`src/rtl/traffic_pkg.sv`:
```
// Shared constants for the traffic lamp / countdown display block:
// lamp bit map, segment encodings and a binary-to-BCD helper.
package traffic_pkg;

    localparam int MAIN_R = 5;
    localparam int MAIN_Y = 4;
    localparam int MAIN_G = 3;
    localparam int CTRY_R = 2;
    localparam int CTRY_Y = 1;
    localparam int CTRY_G = 0;

    localparam logic [5:0] ALL_RED = 6'b100100;

    // Active-high segments {g,f,e,d,c,b,a}
    localparam logic [6:0] SEG_0     = 7'b0111111;
    localparam logic [6:0] SEG_1     = 7'b0000110;
    localparam logic [6:0] SEG_2     = 7'b1011011;
    localparam logic [6:0] SEG_3     = 7'b1001111;
    localparam logic [6:0] SEG_4     = 7'b1100110;
    localparam logic [6:0] SEG_5     = 7'b1101101;
    localparam logic [6:0] SEG_6     = 7'b1111101;
    localparam logic [6:0] SEG_7     = 7'b0000111;
    localparam logic [6:0] SEG_8     = 7'b1111111;
    localparam logic [6:0] SEG_9     = 7'b1101111;
    localparam logic [6:0] SEG_BLANK = 7'b0000000;

    typedef struct packed {
        logic [1:0] tens;
        logic [3:0] ones;
    } bcd_t;

    // Count never exceeds 31, so three compares replace a divider.
    function automatic bcd_t to_bcd(input logic [4:0] v);
        bcd_t       r;
        logic [4:0] rem;
        if (v >= 5'd30) begin
            r.tens = 2'd3;
            rem    = v - 5'd30;
        end else if (v >= 5'd20) begin
            r.tens = 2'd2;
            rem    = v - 5'd20;
        end else if (v >= 5'd10) begin
            r.tens = 2'd1;
            rem    = v - 5'd10;
        end else begin
            r.tens = 2'd0;
            rem    = v;
        end
        r.ones = rem[3:0];
        return r;
    endfunction

endpackage

```
`src/rtl/traffic_if.sv`:
```
// Controller-to-display bundle: countdown and lamp request in, segment,
// digit enable, lamp drive and fault flag out.
interface traffic_if;
    logic [4:0] countdown_time;
    logic [5:0] led_light;
    logic [6:0] seg;
    logic [1:0] an;
    logic [5:0] led_out;
    logic       fault;

    modport master (
        output countdown_time, led_light,
        input  seg, an, led_out, fault
    );

    modport slave (
        input  countdown_time, led_light,
        output seg, an, led_out, fault
    );
endinterface

```
`src/rtl/seg7_decode.sv`:
```
// Combinational BCD digit to 7-segment pattern, with a blank override
// used for leading-zero suppression.
module seg7_decode
    import traffic_pkg::*;
(
    input  logic [3:0] bcd,
    input  logic       blank,
    output logic [6:0] seg
);

    always_comb begin
        seg = SEG_BLANK;
        if (!blank) begin
            case (bcd)
                4'd0:    seg = SEG_0;
                4'd1:    seg = SEG_1;
                4'd2:    seg = SEG_2;
                4'd3:    seg = SEG_3;
                4'd4:    seg = SEG_4;
                4'd5:    seg = SEG_5;
                4'd6:    seg = SEG_6;
                4'd7:    seg = SEG_7;
                4'd8:    seg = SEG_8;
                4'd9:    seg = SEG_9;
                default: seg = SEG_BLANK;
            endcase
        end
    end

endmodule

```
`src/rtl/traffic_display.sv`:
```
// Two-digit multiplexed countdown display plus lamp driver with green
// blinking near phase end and a sticky conflict interlock.
module traffic_display
    import traffic_pkg::*;
#(
    parameter int unsigned SCAN_DIV     = 4,
    parameter int unsigned BLINK_DIV    = 16,
    parameter int unsigned BLINK_THRESH = 3
) (
    input  logic      clk,
    input  logic      rst,
    traffic_if.slave  bus
);

    localparam int SCAN_W  = $clog2(SCAN_DIV);
    localparam int BLINK_W = $clog2(BLINK_DIV);

    logic [4:0]         cnt_q, cnt_d;
    logic [5:0]         led_q, led_d;
    logic               cap_vld_q, cap_vld_d;
    logic [SCAN_W-1:0]  scan_q, scan_d;
    logic               digit_q, digit_d;
    logic [BLINK_W-1:0] blink_cnt_q, blink_cnt_d;
    logic               blink_ph_q, blink_ph_d;
    logic [6:0]         seg_q, seg_d;
    logic [1:0]         an_q, an_d;
    logic [5:0]         led_out_q, led_out_d;
    logic               fault_q, fault_d;

    bcd_t       bcd;
    logic [3:0] digit_bcd;
    logic       blank_digit;
    logic [6:0] seg_dec;
    logic       in_blink;
    logic       conflict;
    logic [5:0] blink_mask;

    // Capture stage; cap_vld_q keeps the all-zero reset capture from
    // being mistaken for a conflicting lamp request.
    always_comb begin
        cnt_d     = bus.countdown_time;
        led_d     = bus.led_light;
        cap_vld_d = 1'b1;
    end

    always_comb begin
        scan_d  = scan_q + SCAN_W'(1);
        digit_d = digit_q;
        if (scan_q == SCAN_W'(SCAN_DIV - 1)) begin
            scan_d  = '0;
            digit_d = ~digit_q;
        end
    end

    // A new count restarts the blink with the lamp on; the restart is
    // decided at capture time so the first on-half is a full period.
    always_comb begin
        blink_cnt_d = blink_cnt_q + BLINK_W'(1);
        blink_ph_d  = blink_ph_q;
        if (bus.countdown_time != cnt_q) begin
            blink_cnt_d = '0;
            blink_ph_d  = 1'b0;
        end else if (blink_cnt_q == BLINK_W'(BLINK_DIV - 1)) begin
            blink_cnt_d = '0;
            blink_ph_d  = ~blink_ph_q;
        end
    end

    always_comb begin
        bcd         = to_bcd(cnt_q);
        digit_bcd   = digit_q ? {2'b00, bcd.tens} : bcd.ones;
        blank_digit = digit_q && (bcd.tens == 2'd0);
    end

    seg7_decode u_seg7 (
        .bcd   (digit_bcd),
        .blank (blank_digit),
        .seg   (seg_dec)
    );

    always_comb begin
        seg_d = seg_dec;
        an_d  = digit_q ? 2'b01 : 2'b10;
    end

    always_comb begin
        in_blink = (cnt_q != 5'd0) && (32'(cnt_q) <= BLINK_THRESH);
        conflict = cap_vld_q &&
                   ((led_q[MAIN_G] && led_q[CTRY_G]) ||
                    (led_q[MAIN_R:MAIN_G] == 3'b000) ||
                    (led_q[CTRY_R:CTRY_G] == 3'b000));
        blink_mask = 6'b000000;
        if (in_blink && blink_ph_q) begin
            blink_mask[MAIN_G] = 1'b1;
            blink_mask[CTRY_G] = 1'b1;
        end
        fault_d = fault_q | conflict;
        if (!cap_vld_q || fault_q || conflict) begin
            led_out_d = ALL_RED;
        end else begin
            led_out_d = led_q & ~blink_mask;
        end
    end

    always_ff @(posedge clk) begin
        if (rst) begin
            cnt_q       <= '0;
            led_q       <= '0;
            cap_vld_q   <= 1'b0;
            scan_q      <= '0;
            digit_q     <= 1'b0;
            blink_cnt_q <= '0;
            blink_ph_q  <= 1'b0;
            seg_q       <= SEG_BLANK;
            an_q        <= 2'b10;
            led_out_q   <= ALL_RED;
            fault_q     <= 1'b0;
        end else begin
            cnt_q       <= cnt_d;
            led_q       <= led_d;
            cap_vld_q   <= cap_vld_d;
            scan_q      <= scan_d;
            digit_q     <= digit_d;
            blink_cnt_q <= blink_cnt_d;
            blink_ph_q  <= blink_ph_d;
            seg_q       <= seg_d;
            an_q        <= an_d;
            led_out_q   <= led_out_d;
            fault_q     <= fault_d;
        end
    end

    assign bus.seg     = seg_q;
    assign bus.an      = an_q;
    assign bus.led_out = led_out_q;
    assign bus.fault   = fault_q;

endmodule

```
`src/flat_wrapper.sv`:
```
// flat-port wrapper written by rule: the top's interface ports become plain ports
module traffic_display_flat import traffic_pkg::*;
#(
    parameter int unsigned SCAN_DIV     = 4,
    parameter int unsigned BLINK_DIV    = 16,
    parameter int unsigned BLINK_THRESH = 3
)
  (clk, rst, bus_countdown_time, bus_led_light, bus_seg, bus_an, bus_led_out, bus_fault);
  traffic_if bus_i ();
  input  logic clk;
  input  logic rst;
  input wire logic [$bits(bus_i.countdown_time)-1:0] bus_countdown_time;
  input wire logic [$bits(bus_i.led_light)-1:0] bus_led_light;
  output wire logic [$bits(bus_i.seg)-1:0] bus_seg;
  output wire logic [$bits(bus_i.an)-1:0] bus_an;
  output wire logic [$bits(bus_i.led_out)-1:0] bus_led_out;
  output wire logic [$bits(bus_i.fault)-1:0] bus_fault;
  assign bus_i.countdown_time = bus_countdown_time;
  assign bus_i.led_light = bus_led_light;
  assign bus_seg = bus_i.seg;
  assign bus_an = bus_i.an;
  assign bus_led_out = bus_i.led_out;
  assign bus_fault = bus_i.fault;
  traffic_display #(.SCAN_DIV(SCAN_DIV), .BLINK_DIV(BLINK_DIV), .BLINK_THRESH(BLINK_THRESH)) u_core (.clk(clk), .rst(rst), .bus(bus_i));
endmodule
```
`config.mk`:
```
export PLATFORM = ihp-sg13g2
export DESIGN_NAME = traffic_display_flat
export DESIGN_NICKNAME = d
export VERILOG_FILES = /design/src/rtl/traffic_pkg.sv /design/src/rtl/traffic_if.sv /design/src/rtl/seg7_decode.sv /design/src/rtl/traffic_display.sv /design/src/flat_wrapper.sv
export SDC_FILE = /design/constraint.sdc
export NUM_CORES = 1
export LEC_CHECK = 0
export ABC_AREA = 1
export ABC_CLOCK_PERIOD_IN_PS = 1600
export BUFFER_PORTS_ARGS = -buffer_cell sg13g2_buf_2
export CAP_MARGIN = 10
export CORE_MARGIN = 22
export CORE_UTILIZATION = 55
export CTS_CLUSTER_SIZE = 6
export DETAILED_ROUTE_END_ITERATION = 8
export HOLD_SLACK_MARGIN = 0.1
export PLACE_DENSITY = 0.8
export SLEW_MARGIN = 20
export SYNTH_ARGS = -nofsm -noshare
export SYNTH_HDL_FRONTEND = slang
export SYNTH_HIERARCHICAL = 1
export SYNTH_SLANG_ARGS = --single-unit
```
`constraint.sdc`:
```
create_clock -name clk -period 1.6 [get_ports clk]
set_input_delay 0.24 -clock clk [delete_from_list [all_inputs] [get_ports clk]]
set_output_delay 0.24 -clock clk [all_outputs]
set_load 0.01 [all_outputs]
```
After elaboration in Yosys (flattened, before gate mapping)
Memories as Yosys holds them, arrays and structs flattened. A register that Yosys moved wholly into a read port is not among the register bits.
Cells that the tools add are included.

operators by class
  add/subtract/negate cells = 5
  $mul = 0
  div/mod/pow operators = 0
  $lt $le $gt $ge = 4
  equality and inequality tests = 3
  shift-type cells = 0
  muxes and demuxes = 10
  bitwise operators = 5
  reduce and logical (&&, ||, !) cells = 19

operators with widths
  operator             number
  $mux 4               4
  $ge 5x5->1 const B   2
  $reduce_or 2->1      4
  $sub 4x4->4 const B  2
  $and 6x6->6          1
  $logic_not 3->1      2
  $mux 2               3
  $not 4->6            1
  $ge 5x4->1 const B   1
  $le 5x2->1 const B   1
  $logic_and 1x1->1    5
  $ne 5x5->1           1
  $reduce_bool 5->1    1
  $add 4x1->4 const B  1
  $eq 4x4->1 const B   1
  $logic_or 1x1->1     4
  $sub 4x3->4 const B  1
  $mux 1               3
  $reduce_or 3->1      1
  $add 2x1->2 const B  1
  $eq 2x2->1 const B   1
  $logic_not 2->1      1
  $not 1->1            2
  $logic_not 1->1      1
  $or 1x1->1           1

word-level totals
  bits in registers = 29
  bits in latches = 0
  bits in writable memories = 0
  ROM bits = 112
  memories kept = 1

memories
  name              depth  bits a word  rd ports  clocked after memory_dff  wr ports  line               source
  (name not given)  16     7            1         1                         0         seg7_decode.sv:14  case (bcd)

Depth between registers and ports, before layout
Gate-level depths: netlist (run 1).

  depth in word-level cells = 7
  gate-level depth with buffers = 14
  depth with buffers taken out = 14

Modules after synthesis
Netlist (run 1), hierarchy kept.

by module, submodules not included
  module           times used  cells an instance  area each (sq um)
  traffic_display  1           153                2761.5
  seg7_decode      1           30                 232.2

Least setup slack after synthesis (run 1)
No wires, ideal clock.

  path type = flip-flop to flip-flop
  start = register u_core.cnt_q[2]
  end = register u_core.seg_q[1] (netlist: u_core/bus.seg[1])
  library setup time = 0.122 ns
  data arrival time = 1.141 ns
  path slack = 0.336 ns
  cell stages (with the launch flop) = 10
  clock period less this slack = 1.264 ns
  cell sequence = dfrbpq_1 -> nor2_1 -> o21ai_1 -> nand2_1 -> xnor2_1 -> nor2_1 -> nor2_2 -> o21ai_1 -> nor2_1 -> nor2b_1

on the way
  elaborated cells on any way between the ends = 16

RTL lines
  item                                       line                                  source
  start: declaration                         traffic_display.sv:18                 logic [4:0] cnt_q, cnt_d;
  start signal: assignment                   traffic_display.sv:119                cnt_q <= cnt_d;
  $sub 4x4->4 or $ge 5x4->1 (tied branches)  traffic_pkg.sv:44, traffic_pkg.sv:42
  $mux 4                                     traffic_pkg.sv:42                     end else if (v >= 5'd10) begin
  $mux 4                                     traffic_pkg.sv:39                     end else if (v >= 5'd20) begin
  $mux 4 (*)                                 traffic_pkg.sv:36                     if (v >= 5'd30) begin
  $mux 4 (*)                                 traffic_display.sv:71                 digit_bcd = digit_q ? {2'b00, bcd.tens} : bcd.ones;
  named net u_core.digit_bcd[2]              traffic_display.sv:31                 logic [3:0] digit_bcd;
  end: declaration                           traffic_display.sv:25                 logic [6:0] seg_q, seg_d;

The timed path passes the listed nets; every way through them passes the cells marked *.
A chain may end at the register's enable or synchronous reset.

Worst setup path in the final report (run 1)
Same ends and word-level chain as after synthesis.

==> results of run 1 <==
-- power by group through the flow --
stage	clock (mW)	sequential, mW	combinational, mW
finish	0.410	1.28	0.180
global route	0.459	1.28	0.203
CTS	0.424	1.28	0.182
detailed placement	0	1.29	0.182
global placement	0	1.29	0.178
floorplan	0	1.30	0.122
-- final timing paths --
| check | start | cells past startpoint | slack (ns) | to |
|---|---|---|---|---|
| max | u_core/cnt_q[2] | 9 | 0.19 | u_core/bus.seg[1] |
| min | bus_led_light[3] | 2 | 0.17 | u_core/led_q[3] |
| max reg2reg | u_core/cnt_q[2] | 9 | 0.19 | u_core/bus.seg[1] |
| min reg2reg | u_core/scan_q[0] | 1 | 0.26 | u_core/scan_q[0] |
-- layer usage --
| layer | up-vias | part of all wire [%] | wire length, µm | GRT usage [%] |
|---|---|---|---|---|
| Metal3 | 16 | 40 | 1680 | 6.49 |
| Metal1 | 714 | - | - | - |
| Metal4 | 0 | 2.1 | 87 | 0 |
| Metal5 | - | 0 | 0 | 0 |
| Metal2 | 507 | 58 | 2400 | 12.2 |
-- placed cells by master, fill, tap and decap left out --
cell       n
tiehi     36
inv_4      1
nand2_1   20
a21oi_1   10
and3_1     1
dfrbpq_1  36
buf_1      3
inv_8      1
xor2_1     4
o21ai_1    8
inv_1     26
nand4_1    3
inv_2      1
nor2_1    28
nor2_2     2
nor3_1     6
nand3_1    9
buf_2     28
nand2b_1   1
buf_4      9
xnor2_1    2
nor2b_1   24
-- sequential cells by signal, indices dropped and copies added (netlist names) --
name                count
u_core/bus.led_out      6
u_core/bus.fault        1
u_core/blink_ph_q       1
u_core/cnt_q            5
u_core/blink_cnt_q      4
u_core/digit_q          1
u_core/bus.seg          7
u_core/cap_vld_q        1
u_core/scan_q           2
u_core/led_q            6
u_core/bus.an           2
-- synthesized netlist by cell type --
cell / n
dfrbpq_1: 36
nor2_1: 28
nor2b_1: 24
inv_1: 22
nand2_1: 20
a21oi_1: 10
nand3_1: 9
o21ai_1: 8
nor3_1: 6
xor2_1: 4
nand4_1: 3
buf_1: 2
nor2_2: 2
xnor2_1: 2
and3_1: 1
buf_8: 1
inv_2: 1
inv_4: 1
inv_8: 1
nand2b_1: 1
tiehi: 1
-- cell type report --
cell class,count,area (µm²),share of cell area [%]
Tie cell,36,261,7.18
Clock buffer,9,131,3.59
Inverter,25,156,4.29
Sequential cell,36,1760,48.5
Clock inverter,4,21.8,0.599
Multi-Input combinational cell,118,1030,28.3
Timing Repair Buffer,31,276,7.58
-- cells by family after synthesis --
family / Yosys count / share of synthesized area (%)
other: 1 / 0.242
AND/OR/NAND/NOR: 94 / 26.0
AO/OA/AOI/OAI: 18 / 5.45
buffers and inverters: 28 / 6.48
XOR/XNOR: 6 / 2.91
flip-flops: 36 / 58.9
==> flow_summary.toml, run 1 <==
[floorplan]
ios = 29
tap-cell-count = 0
rows = 19
die_height_um = 118
core_area_um2 = 5270
start_util_pct = 56.8
dieArea_um2 = 13900
die_x_um = 118

[min_path]
hold_path.class = "input port to register"

[placement]
dpl-instance-area_um2 = 3490
post-place-cells = 246
port_buffers = 28
gp_congestion = 0.503
dp_slack_ns = 0.198
hpwl_um = 3370

[sta]
finalMaxSlewViolations = 0
drv_fanout = 0
rsz0062_at_grt = "no"
hold-worst-slack_ns = 0.167
finalHoldViolCount = 0
finalSetupTns_ns = 0
max_freq_mhz = 707
slew_headroom_pct = 91.4
min_period_over_period_pct = 88.4
min_period_ns = 1.41
setup_viol = 0
skew_ns = 0.00425
layout_setup_ws_ns = 0.186
worstMarginPinSlew_ns = 0.217

[clocking]
postCtsHoldBufs = 0
ctsResizeCount = 0
cts.clk_slew.worst_paths_ns = 0.04
cts_buffers = 9
cts_setup_buffers = 0
cts_max_level = 3
insertion_delay_ns = 0.22
cts_sinks = 36
cts_tree = "built"
clock_path_buffers = 2
cts_root_buffer = "buf_4"

[cells_and_area]
nets = 270
fillCellCount = 272
layout.cells.non_filler = 259
utilization_pct = 69.0
antenna_cells = 0
areaGrowthSynthToFinish_pct = 21.5
design_area_um2 = 3640
drive_gt1_share_pct = 16.2

[critical_path]
arrival_ns = 1.52
cp_common_cell = "nor2_1"
cpPeakStageDelay_ns = 0.23
crit_family = "simple AND/OR/NAND/NOR gates"
critPathSlowestCell = "dfrbpq_1"
start_kind = "register"
crit_fanout = 6
critPathRequiredTime_ns = 1.70
worstPathCellList = "nor2_1 -> o21ai_1 -> nand2_1 -> xnor2_1 -> nor2_1 -> nor2_2 -> o21ai_1 -> nor2_1 -> nor2b_1"
path_buf_inv = 0
critPathCaptureType = "register"
crit_type = "register to register"

[global_route]
grt_max_degree = 9
grt-ovfl-total = 0
grt_pass1_vias = 1143
antenna_found_initial = 0
grt.total_usage_pct = 4.48
grt_pass1_wl_um = 6620

[synth]
synth_top_cell_area_share_pct = 58.9
synth.distinct_cells = 21
avgSynthCellArea_um2 = 16.4
synthTopCellsByArea = "dfrbpq_1 (59%), nor2b_1 (7.3%), nor2_1 (6.8%)"
synth_top_area_cell = "dfrbpq_1"
ys_seq_area_share_pct = 58.9
ys_ff_latch = 36
ys_warn_count = 5
syn_area_um2 = 2990
synth_cells = 183

[power_and_ir_drop]
switching_share_pct = 16.4
seq_power_share_pct = 68.4
finalPower_mw = 1.87
power_density_nw_per_um2 = 513
p_leak_nw = 117
internal_power_mw = 1.56
power.switching_mw = 0.307
clock_power_share_pct = 21.9
ir_drop_uv = 3740
power_frac_comb_pct = 9.6

[route]
wl_um = 4170
antenna_left = 0
vias = 1237
avgViaCountPerCell = 4.78
firstDrtPassIters = 4
detail_route.wl_per_cell_um = 16.1
drcViolationCount = 0
drt_iter0_drc = 37

[outcome]
status = "finished clean"

[job]
max-cap-violations = 0
Note: power is estimated with default switching activity, not from simulation.
==> inputs of run 2 (changes only) <==
==> constraint.sdc (replaced) <==
create_clock -name clk -period 1.6 [get_ports clk]
set_input_delay 0.08 -clock clk [delete_from_list [all_inputs] [get_ports clk]]
set_output_delay 0.08 -clock clk [all_outputs]
set_load 0.01 [all_outputs]
==> run 2 against run 1 <==
Design area increased by 6.7%. Clock power about the same. Sequential share of layout area decreased by 3.1 points. Sequential power about the same. Final cell count increased by 5.8%. Die area unchanged. Combinational power increased by 14%. Critical path type unchanged. Largest cell class unchanged.
==> flow_summary.toml, run 2 (synthesis gave the netlist of run 1 again) <==
[outcome]
status = "finished clean"

[clocking]
cts.clk_slew.worst_paths_ns = 0.04
insertion_delay_ns = 0.22
cts_buffers = 9
clock_path_buffers = 2
cts_setup_buffers = 0
cts_tree = "built"
cts_root_buffer = "buf_4"
cts_max_level = 3
cts_sinks = 36

[route]
drt_iter0_drc = 50
antenna_left = 0
detail_route.wl_per_cell_um = 16.9
avgViaCountPerCell = 4.86
firstDrtPassIters = 4
vias = 1333
wl_um = 4640
drcViolationCount = 0

[cells_and_area]
nets = 285
antenna_cells = 0
regArea_um2 = 1760
drive_gt1_share_pct = 15.3
areaGrowthSynthToFinish_pct = 29.7
fillCellCount = 245
largest_reg_flops = 7
multi_input_area_um2 = 1030
layout.cells.non_filler = 274
layout_common_cells = "dfrbpq_1 (36), tiehi (36), buf_2 (28), nor2_1 (28), inv_1 (26)"

[critical_path]
critPathCaptureType = "register"
critPathRequiredTime_ns = 1.70
start_kind = "register"
crit_fanout = 6
crit_type = "register to register"
arrival_ns = 1.53

[job]
max-cap-violations = 0

[sta]
setup_viol = 0
min_period_over_period_pct = 89.1
skew_ns = 0.00500
worstMarginPinSlew_ns = 0.226
min_period_ns = 1.43
finalSetupTns_ns = 0
max_freq_mhz = 702
slew_headroom_pct = 91.0
finalMaxSlewViolations = 0
hold-worst-slack_ns = 0.264
layout_setup_ws_ns = 0.175
finalHoldViolCount = 0
rsz0062_at_grt = "no"
drv_fanout = 0

[placement]
dp_slack_ns = 0.198
gp_congestion = 0.503
port_buffers = 28
post-place-cells = 246
hpwl_um = 3370

[floorplan]
rows = 19
die_x_um = 118
tap-cell-count = 0
die_height_um = 118
dieArea_um2 = 13900
start_util_pct = 56.8
ios = 29
core_area_um2 = 5270

[power_and_ir_drop]
switching_share_pct = 16.6
clock_power_share_pct = 21.7
power_frac_comb_pct = 10.8
ir_drop_uv = 3730
internal_power_mw = 1.58
power_density_nw_per_um2 = 488
power.switching_mw = 0.313
p_leak_nw = 110
seq_power_share_pct = 67.5

[global_route]
grt-ovfl-total = 0
grt_pass1_wl_um = 7270
antenna_found_initial = 0
grt_max_degree = 9
grt.total_usage_pct = 4.93
grt_pass1_vias = 1219

[min_path]
hold_path.class = "register to register"
-- run 2: final cells by class --
type | count | share of cell area, %
sequential | 36 | 45.4
multi-input combinational | 118 | 26.5
timing repair buffer | 46 | 13.4
tie | 36 | 6.73
inverter | 25 | 4.02
clock buffer | 9 | 3.36
clock inverter | 4 | 0.561
-- run 2: worst paths after layout --
path / startpoint / endpoint / slack (ns) / cells past startpoint
hold / removal: u_core/scan_q[0] / u_core/scan_q[0] / 0.26 / 1
setup / recovery: u_core/cnt_q[2] / u_core/bus.seg[1] / 0.17 / 9
hold reg to reg: u_core/scan_q[0] / u_core/scan_q[0] / 0.26 / 1
setup reg to reg: u_core/cnt_q[2] / u_core/bus.seg[1] / 0.17 / 9
-- run 2: metrics by stage --
stage	utilization (%)	power (mW)	instance area, µm²
detailed placement	66.1	1.47	3490
finish	73.6	1.89	3880
global route	73.6	1.97	3880
floorplan	-	1.42	3250
CTS	73.6	1.91	3880
global placement	66.1	1.47	3490
-- run 2: power groups by stage --
stage	clock network (mW)	registers [mW]	logic [mW]
after floorplan	0	1.30	0.122
after global routing	0.460	1.28	0.228
after detailed placement	0	1.29	0.182
after CTS	0.424	1.28	0.204
after global placement	0	1.29	0.178
final	0.410	1.28	0.205
-- run 2: per-layer routing --
layer	wire [µm]	up-vias	GRT usage [%]
Metal3	1750	26	6.82
Metal4	127	0	0
Metal2	2760	565	13.8
Metal1	-	742	-
Metal5	0	-	0
-- run 2: critical path, stage by stage, from the launching register on --
cell and delay [ns]:
dfrbpq_1 0.23, nor2_1 0.08, o21ai_1 0.15, nand2_1 0.09, xnor2_1 0.10, nor2_1 0.19
nor2_2 0.11, o21ai_1 0.21, nor2_1 0.08, nor2b_1 0.08
-- run 2: repair_timing --
item,in CTS,in global routing
hold buffers,15,0
hold endpoints to repair,13,0
resized for setup,0,0
==> inputs of run 3 (changes only) <==
--- a/config.mk
+++ b/config.mk
@@ -6,15 +6,16 @@
 export NUM_CORES = 1
 export LEC_CHECK = 0
 export ABC_AREA = 1
-export ABC_CLOCK_PERIOD_IN_PS = 1600
+export ABC_CLOCK_PERIOD_IN_PS = 1510
 export BUFFER_PORTS_ARGS = -buffer_cell sg13g2_buf_2
 export CAP_MARGIN = 10
 export CORE_MARGIN = 22
-export CORE_UTILIZATION = 55
+export CORE_UTILIZATION = 57
+export CTS_BUF_LIST = sg13g2_buf_4 sg13g2_buf_8
 export CTS_CLUSTER_SIZE = 6
 export DETAILED_ROUTE_END_ITERATION = 8
 export HOLD_SLACK_MARGIN = 0.1
-export PLACE_DENSITY = 0.8
+export PLACE_DENSITY = 0.83
 export SLEW_MARGIN = 20
 export SYNTH_ARGS = -nofsm -noshare
 export SYNTH_HDL_FRONTEND = slang
==> constraint.sdc (replaced) <==
create_clock -name clk -period 1.51 [get_ports clk]
set_input_delay 0.0755 -clock clk [delete_from_list [all_inputs] [get_ports clk]]
set_output_delay 0.0755 -clock clk [all_outputs]
set_load 0.01 [all_outputs]
==> run 3 against run 2 <==
Clock skew up 0.00076 ns. Clock power rose by 7.6%. Count of clock-buffer cells in the layout unchanged. Highest routed layer unchanged. Via count rose by 0.45%. Total power up 6.2%. Design area decreased by 0.75%. Combinational power up 5%. First-iteration DRC count up 54%. Register-to-register slack got worse by 0.02 ns. Largest power group unchanged. Hold slack improved by 0.0027 ns. Critical endpoint unchanged.
==> flow_summary.toml, run 3 (synthesis gave the netlist of run 1 again) <==
[cells_and_area]
drive_gt1_share_pct = 15.8
fillCellCount = 208
antenna_cells = 0
areaGrowthSynthToFinish_pct = 28.7
regArea_um2 = 1760
layout_common_cells = "dfrbpq_1 (36), tiehi (36), buf_2 (28)"
multi_input_area_um2 = 1030
utilization_pct = 78.7
largest_reg_flops = 7
nets = 283
layout.cells.non_filler = 272

[power_and_ir_drop]
ir_drop_uv = 2110
power_density_nw_per_um2 = 522
p_leak_nw = 88.1
finalPower_mw = 2.01

[clocking]
cts_max_level = 3
cts_root_buffer = "buf_4"
clock_path_buffers = 2
cts_tree = "built"
cts_setup_buffers = 0
cts_sinks = 36
cts.clk_slew.worst_paths_ns = 0.04
cts_buffers = 9
insertion_delay_ns = 0.22

[sta]
rsz0062_at_grt = "no"
min_period_ns = 1.36
worstMarginPinSlew_ns = 0.214
finalMaxSlewViolations = 0
finalHoldViolCount = 0
finalSetupTns_ns = 0
max_freq_mhz = 737
slew_headroom_pct = 91.5
hold-worst-slack_ns = 0.267
drv_fanout = 0
setup_viol = 0
skew_ns = 0.00576
min_period_over_period_pct = 89.8

[route]
firstDrtPassIters = 4
wl_um = 4700
routed-wl-metal4_um = 191
antenna_left = 0
vias = 1339
drcViolationCount = 0
avgViaCountPerCell = 4.92
drt_iter0_drc = 77
wirelength_metal2_um = 2730
detail_route.wl_per_cell_um = 17.3
metal3_length_um = 1770

[critical_path]
path_buf_inv = 0
worstPathCellList = "nor2_1 -> o21ai_1 -> nand2_1 -> xnor2_1 -> nor2_2 -> nor2_2 -> o21ai_1 -> nor2_1 -> nor2b_1"
crit_family = "simple AND/OR/NAND/NOR gates"
arrival_ns = 1.46
start_kind = "register"
critPathRequiredTime_ns = 1.61
critPathSlowestCell = "dfrbpq_1"
crit_fanout = 6
critPathCaptureType = "register"
crit_type = "register to register"
cpPeakStageDelay_ns = 0.23

[global_route]
grt.total_usage_pct = 5.33
grt-ovfl-total = 0
grt_pass1_wl_um = 7810
grt_pass1_vias = 1269
grt_max_degree = 9
antenna_found_initial = 0

[floorplan]
ios = 29
die_x_um = 116
core_area_um2 = 4900
rows = 18
tap-cell-count = 0
dieArea_um2 = 13600
die_height_um = 116
start_util_pct = 61.1

[placement]
hpwl_um = 3430
post-place-cells = 246
gp_congestion = 0.501
port_buffers = 28

[outcome]
status = "finished clean"

[job]
max-cap-violations = 0

[min_path]
hold_path.class = "register to register"
run 3: what timing repair did:
| item | in CTS | in global routing |
|---|---|---|
| hold buffers | 13 | 0 |
| gates resized for setup | 0 | 1 |
| endpoints found under the setup margin | 0 | 5 |
| endpoints found under the hold margin | 15 | 0 |
run 3: cell type report:
cell class	count	share of cell area, %
clock buffer	9	3.39
timing repair buffer	44	12.7
multi-input combinational	118	26.8
clock inverter	4	0.565
sequential	36	45.8
tie	36	6.78
inverter	25	4.05
run 3: worst register-to-register path: stages, from the launching register on:
cell,delay (ns)
dfrbpq_1,0.23
nor2_1,0.08
o21ai_1,0.15
nand2_1,0.09
xnor2_1,0.12
nor2_2,0.13
nor2_2,0.09
o21ai_1,0.20
nor2_1,0.08
nor2b_1,0.08
run 3: through the flow:
stage	instance area [µm²]	setup WS, ns
finish	3850	0.154
global route	3850	0.0485
CTS	3850	0.0708
detailed placement	3490	0.0845
global placement	3490	0.166
floorplan	3250	0.246
run 3: path summary, 6_finish.rpt:
check | slack [ns] | cells past startpoint | start | end
max reg2reg | 0.15 | 9 | u_core/cnt_q[2] | u_core/bus.seg[1]
min | 0.27 | 2 | u_core/led_q[1] | u_core/bus.led_out[1]
max | 0.15 | 9 | u_core/cnt_q[2] | u_core/bus.seg[1]
min reg2reg | 0.27 | 2 | u_core/led_q[1] | u_core/bus.led_out[1]
run 3: where the power goes:
group / internal [mW] / switching, mW
logic: 0.106 / 0.110
registers: 1.34 / 0.0154
clock network: 0.226 / 0.215
total: 1.67 / 0.340
run 3: metal layers:
metal	up-vias	track usage [%]	share of wire [%]
Metal4	0	0	4.1
Metal5	-	0	0
Metal1	740	-	-
Metal2	551	15.6	58
Metal3	48	6.89	38
